--- src/rtl/elevator_pkg.sv ---
// elevator_pkg: shared direction type and default sizing for the elevator call path
package elevator_pkg;

    localparam int FLOORS_DEF  = 8;
    localparam int FLOOR_W_DEF = 3;

    typedef enum logic [1:0] {
        IDLE = 2'b00,
        UP   = 2'b01,
        DOWN = 2'b10
    } dir_e;

endpackage

--- src/rtl/call_scan_mask.sv ---
// call_scan_mask: splits the merged request vector into above / below / at the current floor
module call_scan_mask
    import elevator_pkg::*;
#(
    parameter int FLOORS  = FLOORS_DEF,
    parameter int FLOOR_W = FLOOR_W_DEF
) (
    input  logic [FLOORS-1:0]  req,
    input  logic [FLOOR_W-1:0] floor,
    output logic               above,
    output logic               below,
    output logic               here
);

    // An out-of-range floor never matches, so everything counts as below and nothing as here
    always_comb begin
        above = 1'b0;
        below = 1'b0;
        here  = 1'b0;
        for (int i = 0; i < FLOORS; i++) begin
            if (req[i] && i > int'(floor)) above = 1'b1;
            if (req[i] && i < int'(floor)) below = 1'b1;
            if (req[i] && i == int'(floor)) here = 1'b1;
        end
    end

endmodule

--- src/rtl/call_scheduler.sv ---
// call_scheduler: latches hall/car calls, picks SCAN direction, flags stops and clears served calls
// Optional: REQ_CANCEL_EN makes a car button press toggle its call so a lit button can be cancelled.
module call_scheduler
    import elevator_pkg::*;
#(
    parameter int FLOORS  = FLOORS_DEF,
    parameter int FLOOR_W = FLOOR_W_DEF
) (
    input  logic               clk,
    input  logic               rst,
    input  logic [FLOORS-1:0]  upcall_in,
    input  logic [FLOORS-1:0]  downcall_in,
    input  logic [FLOORS-1:0]  car_btn_in,
    input  logic [FLOOR_W-1:0] floor,
    input  logic               at_floor,
    output logic [FLOORS-1:0]  up_req,
    output logic [FLOORS-1:0]  down_req,
    output logic [FLOORS-1:0]  car_req,
    output logic               nextup,
    output logic               nextdown,
    output logic               stop_here,
    output logic               pending
);

    dir_e              dir_q, dir_d;
    logic [FLOORS-1:0] up_q, up_d, down_q, down_d, car_q, car_d;
    logic [FLOORS-1:0] any_req, floor_oh, car_next;
    logic              stop_q, stop_d, pend_q, pend_d;
    logic              above, below, here;
    logic              up_here, down_here, car_here, clr_up, clr_down;

    assign any_req = up_q | down_q | car_q;

    call_scan_mask #(
        .FLOORS  (FLOORS),
        .FLOOR_W (FLOOR_W)
    ) u_mask (
        .req   (any_req),
        .floor (floor),
        .above (above),
        .below (below),
        .here  (here)
    );

`ifdef REQ_CANCEL_EN
    logic [FLOORS-1:0] btn_q;

    // Previous car button levels, used to find press edges
    always_ff @(posedge clk) begin
        if (rst) btn_q <= '0;
        else     btn_q <= car_btn_in;
    end

    assign car_next = car_q ^ (car_btn_in & ~btn_q);
`else
    assign car_next = car_q | car_btn_in;
`endif

    // Next direction, request vectors, and the registered stop/pending flags
    always_comb begin
        floor_oh = '0;
        for (int i = 0; i < FLOORS; i++) floor_oh[i] = (int'(floor) == i);
        up_here   = |(up_q & floor_oh);
        down_here = |(down_q & floor_oh);
        car_here  = |(car_q & floor_oh);
        clr_up    = at_floor && (dir_q != DOWN || !below);
        clr_down  = at_floor && (dir_q != UP || !above);
        up_d      = (up_q | upcall_in) & ~({FLOORS{clr_up}} & floor_oh);
        down_d    = (down_q | downcall_in) & ~({FLOORS{clr_down}} & floor_oh);
        car_d     = car_next & ~({FLOORS{at_floor}} & floor_oh);
        dir_d     = IDLE;
        case (dir_q)
            IDLE:    dir_d = above ? UP : below ? DOWN : IDLE;
            UP:      dir_d = above ? UP : below ? DOWN : IDLE;
            DOWN:    dir_d = below ? DOWN : above ? UP : IDLE;
            default: dir_d = IDLE;
        endcase
        stop_d = car_here
              || (dir_q == UP && (up_here || (!above && down_here)))
              || (dir_q == DOWN && (down_here || (!below && up_here)))
              || (dir_q == IDLE && here);
        pend_d = |any_req;
    end

    // State registers; reset drops every call and returns to IDLE
    always_ff @(posedge clk) begin
        if (rst) begin
            up_q   <= '0;
            down_q <= '0;
            car_q  <= '0;
            dir_q  <= IDLE;
            stop_q <= 1'b0;
            pend_q <= 1'b0;
        end else begin
            up_q   <= up_d;
            down_q <= down_d;
            car_q  <= car_d;
            dir_q  <= dir_d;
            stop_q <= stop_d;
            pend_q <= pend_d;
        end
    end

    assign up_req    = up_q;
    assign down_req  = down_q;
    assign car_req   = car_q;
    assign nextup    = (dir_q == UP);
    assign nextdown  = (dir_q == DOWN);
    assign stop_here = stop_q;
    assign pending   = pend_q;

endmodule
--- config.mk ---
export PLATFORM = ihp-sg13g2
export DESIGN_NAME = call_scheduler
export DESIGN_NICKNAME = d
export VERILOG_FILES = /design/src/rtl/elevator_pkg.sv /design/src/rtl/call_scan_mask.sv /design/src/rtl/call_scheduler.sv
export SDC_FILE = /design/constraint.sdc
export NUM_CORES = 1
export LEC_CHECK = 0
export ABC_AREA = 1
export BUFFER_PORTS_ARGS = -buffer_cell sg13g2_buf_2
export CAP_MARGIN = 10
export CELL_PAD_IN_SITES_DETAIL_PLACEMENT = 1
export CELL_PAD_IN_SITES_GLOBAL_PLACEMENT = 2
export CORE_ASPECT_RATIO = 1.2
export CORE_MARGIN = 20
export CORE_UTILIZATION = 31
export DETAILED_ROUTE_END_ITERATION = 7
export PLACE_DENSITY_LB_ADDON = 0.1
export SLEW_MARGIN = 20
export SYNTH_ARGS = -nofsm -noshare
export SYNTH_HDL_FRONTEND = slang
export SYNTH_SLANG_ARGS = --single-unit
--- constraint.sdc ---
create_clock -name clk -period 1.1 [get_ports clk]
set_input_delay 0.165 -clock clk [delete_from_list [all_inputs] [get_ports clk]]
set_output_delay 0.165 -clock clk [all_outputs]
set_load 0.05 [all_outputs]
==> results.toml, run 1 <==
[global_route]
antenna_found_initial = 0
grt_overflow = 0
grt_pass1_wl_um = 15200
grt_pass1_vias = 2367
grt_max_degree = 9
grt_usage_pct = 6.77

[clock_network]
cts_sinks = 28
insertion_delay_ns = 0.20
cts.path.max_buffers = 2
root_buffer = "buf_4"
cts_tree = "built"
numCtsBuffers = 5
clk_pin_slew_ns = 0.05
ctsHoldBuffers = 0
htreeDepth = 2

[floorplanning]
nWellTaps = 0
num_rows = 28
core-area_um2 = 9810
dieArea_um2 = 20100
die_y_um = 151
dieWidth_um = 133
start_util_pct = 32.8
io_pins = 58

[power_and_ir_drop]
power_density_nw_per_um2 = 516
power.total_uw = 2520
p_leak_uw = 0.282
max-vdd-ir-drop_uv = 3930

[placed_design]
dp_slack_ns = -0.158
dp_hpwl_um = 8170
place_area_um2 = 4490
gp_congestion = 0.499
port_buffers = 57
dp_cells = 411

[routing]
via_count = 2126
drt_iter0_drc = 42
routed_wl_um = 9860
viasPerCell = 4.82
drc = 0
ant_nets = 0
wl_per_cell_um = 22.4
dr.pass1.iters = 4

[synthesis]
ys_types = 25
avgSynthCellArea_um2 = 13.0
yosysWarnings = 1
synthXorXnorAreaFrac_pct = 0.452
synth_compound_area_share_pct = 12.2
synth.mux.area_fraction_pct = 0
synth_comb_area_leader = "simple AND/OR/NAND/NOR gates"
synth_flop_cell = "dfrbpq_1"
yosysSeqAreaShare_pct = 42.7
synth.cell_area_um2 = 3210
syn_inst = 247
ys_seq_elements = 28
synthSimpleGateAreaFrac_pct = 37.0

[sta]
setup_viol = 15
period_needed_ns = 1.17
fin_crit_sh_pct = 106
fmax_mhz = 858
slew_headroom_pct = 91.0
worst_slack_ns = -0.0653
drv_fanout = 0
hold_viol_final = 0
skew_ns = 0.00807
slew_viol_final = 0
grt_setup_unrepaired = "yes"
tightest_slew_ns = 0.227

[worst_setup_path]
crit_fanout = 5
cp_num_buf_inv = 3
end_kind = "flop"
path_class = "flop to flop"
cpLargestDelayFamily = "simple AND/OR/NAND/NOR gates"
critPathLaunchType = "flop"
critical-path-max-stage-delay_ns = 0.20
required_ns = 1.18
slowest_stage = "dfrbpq_1"
cp_data_arrival_time_ns = 1.25
crit_chain = "inv_2, nand3b_1, buf_4, nand2_2, nand2_2, inv_2, nand3_1, nand2_2, nand2_2, nor2_2, nor2_2"
cp_common_cell = "nand2_2"

[flow_run]
maxCapViolCount = 0

[finish]
fin_area_um2 = 4890
syn2layout_area_growth_pct = 52.1
layout_commonest_cell = "buf_1"
stdcell_count = 441
nFillCells = 785
nets = 473
fin_util_pct = 49.8
final_cell_mix = "buf_1, buf_2, nand2_1"
n_antenna_cell = 0
drive_gt1_share_pct = 27.2

[outcome]
violations = "negative setup slack"
status = "finished, violations left"

[worst_hold_path]
hold_path_class = "primary input to flop"
stage by stage:
step,hold WS (ns),TNS [ns]
after floorplan,0.218,0
after global placement,0.301,-1.17
after detailed placement,0.304,-2.10
after CTS,0.0865,-0.0459
after global routing,0.0826,-2.07
final,0.0976,-0.441
state kept, by name, indices dropped and copies added (netlist names):
register / cells
car_req: 8
down_req: 8
up_req: 8
dir_q: 2
pending: 1
stop_here: 1
synthesized netlist by cell type, types with 2 or more instances:
| master | n | share of area (%) |
|---|---|---|
| nand2_2 | 5 | 1.7 |
| buf_16 | 2 | 2.8 |
| nor3_1 | 3 | 0.85 |
| nor2_1 | 52 | 12 |
| and3_1 | 2 | 0.79 |
| nor2b_1 | 7 | 2.0 |
| buf_1 | 2 | 0.45 |
| inv_1 | 16 | 2.7 |
| a21oi_1 | 16 | 4.5 |
| o21ai_1 | 26 | 7.3 |
| nor4_1 | 2 | 0.68 |
| nand2_1 | 62 | 14 |
| nor2_2 | 2 | 0.68 |
| nand2b_1 | 4 | 1.1 |
| dfrbpq_1 | 28 | 43 |
| nand3_1 | 9 | 2.5 |
layout make-up:
cell class / count / area, um2 / area share, %
Multi-Input combinational cell: 194 / 1690 / 34.5
Timing Repair Buffer: 167 / 1410 / 28.9
Sequential cell: 28 / 1380 / 28.3
Tie cell: 28 / 203 / 4.16
Inverter: 19 / 129 / 2.64
Clock buffer: 5 / 72.6 / 1.49
timing repair:
| item | in CTS | in global routing |
|---|---|---|
| pin swaps | 3 | 6 |
| resized for setup | 15 | 23 |
| setup buffers | 17 | 9 |
| setup endpoints to repair | 19 | 22 |
per-layer routing:
layer | up-vias | global-route usage, % | wire (um)
Metal2 | 939 | 17.8 | 5730
Metal5 | - | 0 | 0
Metal1 | 1174 | - | -
Metal4 | 0 | 0 | 65
Metal3 | 13 | 10.2 | 4070
report_power, final:
group	switching, uW	internal (uW)	total [uW]
Sequential	28.5	1450	1480
Clock	221	169	390
Combinational	400	250	651
Total	649	1870	2520
final timing paths:
path	cells after the start	slack (ns)	from	end
worst max-delay path	11	-0.07	car_req[3]	down_req[0]
worst min-delay path	2	0.1	rst	pending
worst max register to register	11	-0.07	car_req[3]	down_req[0]
worst min register to register	3	0.39	car_req[0]	car_req[0]
cells by family after synthesis:
logic type,after synthesis
and+or+nand+nor,150
DFF,28
xor gates and xnor gates,1
AOI/OAI and AO/OA,43
other,1
buffers and inverters,24
(Power assumes the default switching activity.)
==> inputs of run 2 (changes only) <==
- CORE_UTILIZATION: 31 -> 30
==> run 2 against run 1 <==
  * The flow still finishes with violations (negative setup slack)
  * Power shrank 0.37%
  * Fmax is 2.4% higher
  * Die area grew 2.4%
  * Sequential power about the same
  * Sequential share of layout area is 0.57 points higher
  * Worst hold slack got worse by 0.017 ns
==> results.toml, run 2 (synthesis gave the netlist of run 1 again) <==
[outcome]
status = "finished, violations left"
violations = "negative setup slack"

[sta]
slew_viol_final = 0
tightest_slew_ns = 0.254
fin_setup_tns_ns = -0.275
grt_setup_unrepaired = "yes"
fin_crit_sh_pct = 103
fmax_mhz = 879
slew_headroom_pct = 89.9
setup_viol = 15
hold_viol_final = 0
drv_fanout = 0
skew_ns = 0.00505
worst_slack_ns = -0.0380
period_needed_ns = 1.14

[finish]
nets = 459
syn2layout_area_growth_pct = 49.2
drive_gt1_share_pct = 29.7
fin_util_pct = 46.4
final_cell_mix = "buf_1, buf_2, nand2_1"
layout_commonest_cell = "buf_1"
n_antenna_cell = 0
fin_area_um2 = 4790

[global_route]
antenna_found_initial = 0
grt_overflow = 0
grt_pass1_vias = 2207
grt_max_degree = 9
grt_pass1_wl_um = 14600
grt_usage_pct = 6.50

[routing]
wl_per_cell_um = 22.6
drt_iter0_drc = 84
ant_nets = 0
route.layer.metal2.wl_um = 5840
wl_metal4_um = 47
via_count = 2066
routed_wl_um = 9650
dr.pass1.iters = 4
viasPerCell = 4.84
wl_metal3_um = 3770
drc = 0

[clock_network]
htreeDepth = 2
cts_tree = "built"
clk_pin_slew_ns = 0.05
cts.path.max_buffers = 2
insertion_delay_ns = 0.20
numCtsBuffers = 5
cts_sinks = 28
root_buffer = "buf_4"
ctsHoldBuffers = 0

[floorplanning]
nWellTaps = 0
dieArea_um2 = 20600
dieWidth_um = 134
core-area_um2 = 10300
io_pins = 58
num_rows = 29
die_y_um = 153
start_util_pct = 31.1

[power_and_ir_drop]
p_leak_uw = 0.315
power_density_nw_per_um2 = 525
max-vdd-ir-drop_uv = 4030

[placed_design]
gp_congestion = 0.501
port_buffers = 57
dp_hpwl_um = 8130
place_area_um2 = 4410

[worst_setup_path]
required_ns = 1.18
path_class = "flop to flop"
critPathLaunchType = "flop"
crit_fanout = 4
cp_data_arrival_time_ns = 1.22
end_kind = "flop"

[flow_run]
maxCapViolCount = 0

[worst_hold_path]
hold_path_class = "primary input to flop"
[run 2: changes by cell type in the layout (fill, tap and decap cells not counted), sizes merged]
cell / delta
buf: -14
[run 2: stage by stage]
stage | power (uW) | hold WS [ns] | std cells | setup slack [ns]
2_1_floorplan | 1830 | 0.218 | 274 | 0.000730
3_5_place_dp | 2070 | 0.295 | 405 | -0.222
4_1_cts | 2510 | 0.0744 | 424 | -0.0361
6_report | 2510 | 0.0810 | 427 | -0.0380
5_1_grt | 2630 | 0.0718 | 427 | -0.145
3_3_place_gp | 2070 | 0.298 | 405 | -0.219
[run 2: per-layer routing]
metal | up-vias | global-route usage [%] | share of wire [%]
Metal1 | 1144 | - | -
Metal2 | 906 | 17.8 | 60
Metal3 | 16 | 9.17 | 39
Metal4 | 0 | 0 | 0.49
Metal5 | - | 0 | 0
[run 2: worst paths after layout]
kind	from	to	slack [ns]	cells after the start
setup / recovery	car_req[6]	dir_q[1]	-0.04	10
hold / removal	rst	pending	0.08	2
setup reg to reg	car_req[6]	dir_q[1]	-0.04	10
hold reg to reg	down_req[7]	down_req[7]	0.40	3
[run 2: repair_timing]
item	in CTS	in global routing
pin swaps	12	9
setup endpoints to repair	21	21
gates resized for setup	23	26
setup buffers	16	5
[run 2: final cells by class]
class,count,area (um2)
clock buffer,5,72.6
fill,842,5520
inverter,19,129
multi-input combinational,194,1730
sequential,28,1380
tie,28,203
timing repair buffer,153,1270
[run 2: critical path, cell delays in order (launching register included)]
cell,delay (ns)
dfrbpq_2,0.21
nor2_2,0.06
nand2b_1,0.09
nand2_1,0.05
nand2_1,0.06
nor2b_1,0.06
nand3_1,0.15
buf_2,0.13
nand2_2,0.04
buf_1,0.07
and3_1,0.11
[run 2: where the power goes]
group | switching [uW] | internal (uW) | total (uW)
clock | 226 | 169 | 395
combinational | 395 | 239 | 634
sequential | 30.3 | 1450 | 1490
==> inputs of run 3 (changes only) <==
==> constraint.sdc (replaced) <==
create_clock -name clk -period 1.3 [get_ports clk]
set_input_delay 0.13 -clock clk [delete_from_list [all_inputs] [get_ports clk]]
set_output_delay 0.13 -clock clk [all_outputs]
set_load 0.05 [all_outputs]
==> run 3 against run 2 <==
  * The flow now finishes without violations
  * Clock-buffer cell count stayed put
  * Final cell count is 16% lower
  * Power is 20% lower
==> results.toml, run 3 (synthesis gave the netlist of run 1 again) <==
[floorplanning]
dieWidth_um = 134
core-area_um2 = 10300
start_util_pct = 31.1
num_rows = 29
dieArea_um2 = 20600
nWellTaps = 0
io_pins = 58
die_y_um = 153

[worst_setup_path]
required_ns = 1.39
critPathLaunchType = "flop"
path_class = "flop to flop"
crit_fanout = 5
ff2ff_path_depth = 9
end_kind = "flop"
cp_data_arrival_time_ns = 1.27

[clock_network]
numCtsBuffers = 5
cts.path.max_buffers = 2
clk_pin_slew_ns = 0.05
htreeDepth = 2
cts_sinks = 28
cts_tree = "built"
root_buffer = "buf_4"
insertion_delay_ns = 0.20

[global_route]
antenna_found_initial = 0
grt_pass1_vias = 2001
grt_overflow = 0
grt_max_degree = 9
grt_usage_pct = 5.98
grt_pass1_wl_um = 13400

[routing]
viasPerCell = 5.07
drt_iter0_drc = 38
dr.pass1.iters = 4
via_count = 1820
drc = 0
ant_nets = 0
routed_wl_um = 8690
wl_per_cell_um = 24.2

[placed_design]
dp_hpwl_um = 7460
dp_slack_ns = 0.00736
gp_congestion = 0.493
port_buffers = 57
place_area_um2 = 4010
dp_cells = 350

[finish]
multi_input_area_um2 = 1610
stdcell_count = 359
syn2layout_area_growth_pct = 28.6
layout_commonest_cell = "nand2_1"
regArea_um2 = 1380
nFillCells = 825
fin_area_um2 = 4130
final_cell_mix = "nand2_1, buf_2, nor2_1"
n_antenna_cell = 0
drive_gt1_share_pct = 22.8
nets = 391

[sta]
worst_slack_ns = 0.120
period_needed_ns = 1.18
grt_setup_unrepaired = "yes"
fin_setup_tns_ns = 0
slew_viol_final = 0
slew_headroom_pct = 89.3
skew_ns = 0.00180
fmax_mhz = 848
setup_viol = 0
whs_ns = 0.0576
tightest_slew_ns = 0.268
hold_viol_final = 0
drv_fanout = 0
fin_crit_sh_pct = 90.8

[worst_hold_path]
whs_path_depth = 2
hold_path_class = "primary input to flop"

[flow_run]
maxCapViolCount = 0

[power_and_ir_drop]
max-vdd-ir-drop_uv = 2730
p_leak_uw = 0.362
power_density_nw_per_um2 = 489

[outcome]
status = "complete, no violations"
-- run 3: cell count changes in the layout (fill, tap and decap cells not counted), sizes merged --
cell and change:
buf -68
-- run 3: cell type report --
class / instances / share of cell area (%)
Clock buffer: 5 / 1.76
Inverter: 19 / 2.99
Multi-Input combinational cell: 194 / 39.0
Sequential cell: 28 / 33.3
Tie cell: 28 / 4.92
Timing Repair Buffer: 85 / 18.0
-- run 3: timing repair --
action	4_1_cts	5_1_grt
endpoints found under the setup margin	0	10
hold buffers	0	0
setup buffers	0	4
gates resized for setup	0	7
-- run 3: per-stage QoR --
| step | total power [uW] | util (%) |
|---|---|---|
| final | 2020 | 40.0 |
| after global routing | 2120 | 40.0 |
| after CTS | 2040 | 39.6 |
| after detailed placement | 1710 | 38.9 |
| after global placement | 1700 | 38.9 |
| after floorplan | 1550 | - |
-- run 3: layer usage --
layer,wire length [um],GRT usage [%],part of all wire [%]
Metal5,0,0,0
Metal4,259,0,3.0
Metal3,3670,8.87,42
Metal2,4760,15.8,55
-- run 3: worst max-delay path, cell delays in order (launching register included) --
cell	delay (ns)
dfrbpq_1	0.21
nor2_1	0.07
nand2b_1	0.12
nand2_1	0.06
nor2b_1	0.11
nand3_1	0.16
nand2_2	0.09
nand2_2	0.12
nor2_1	0.09
nor2_1	0.05
-- run 3: path summary, 6_finish.rpt --
| path | endpoint | from | slack, ns |
|---|---|---|---|
| min reg2reg | car_req[0] | car_req[0] | 0.33 |
| max reg2reg | down_req[0] | up_req[4] | 0.12 |
| max | down_req[0] | up_req[4] | 0.12 |
| min | pending | rst | 0.06 |
-- run 3: report_power, final --
group | internal [uW] | switching, uW
clock | 143 | 187
sequential | 1230 | 36.5
combinational | 144 | 282
total | 1520 | 505
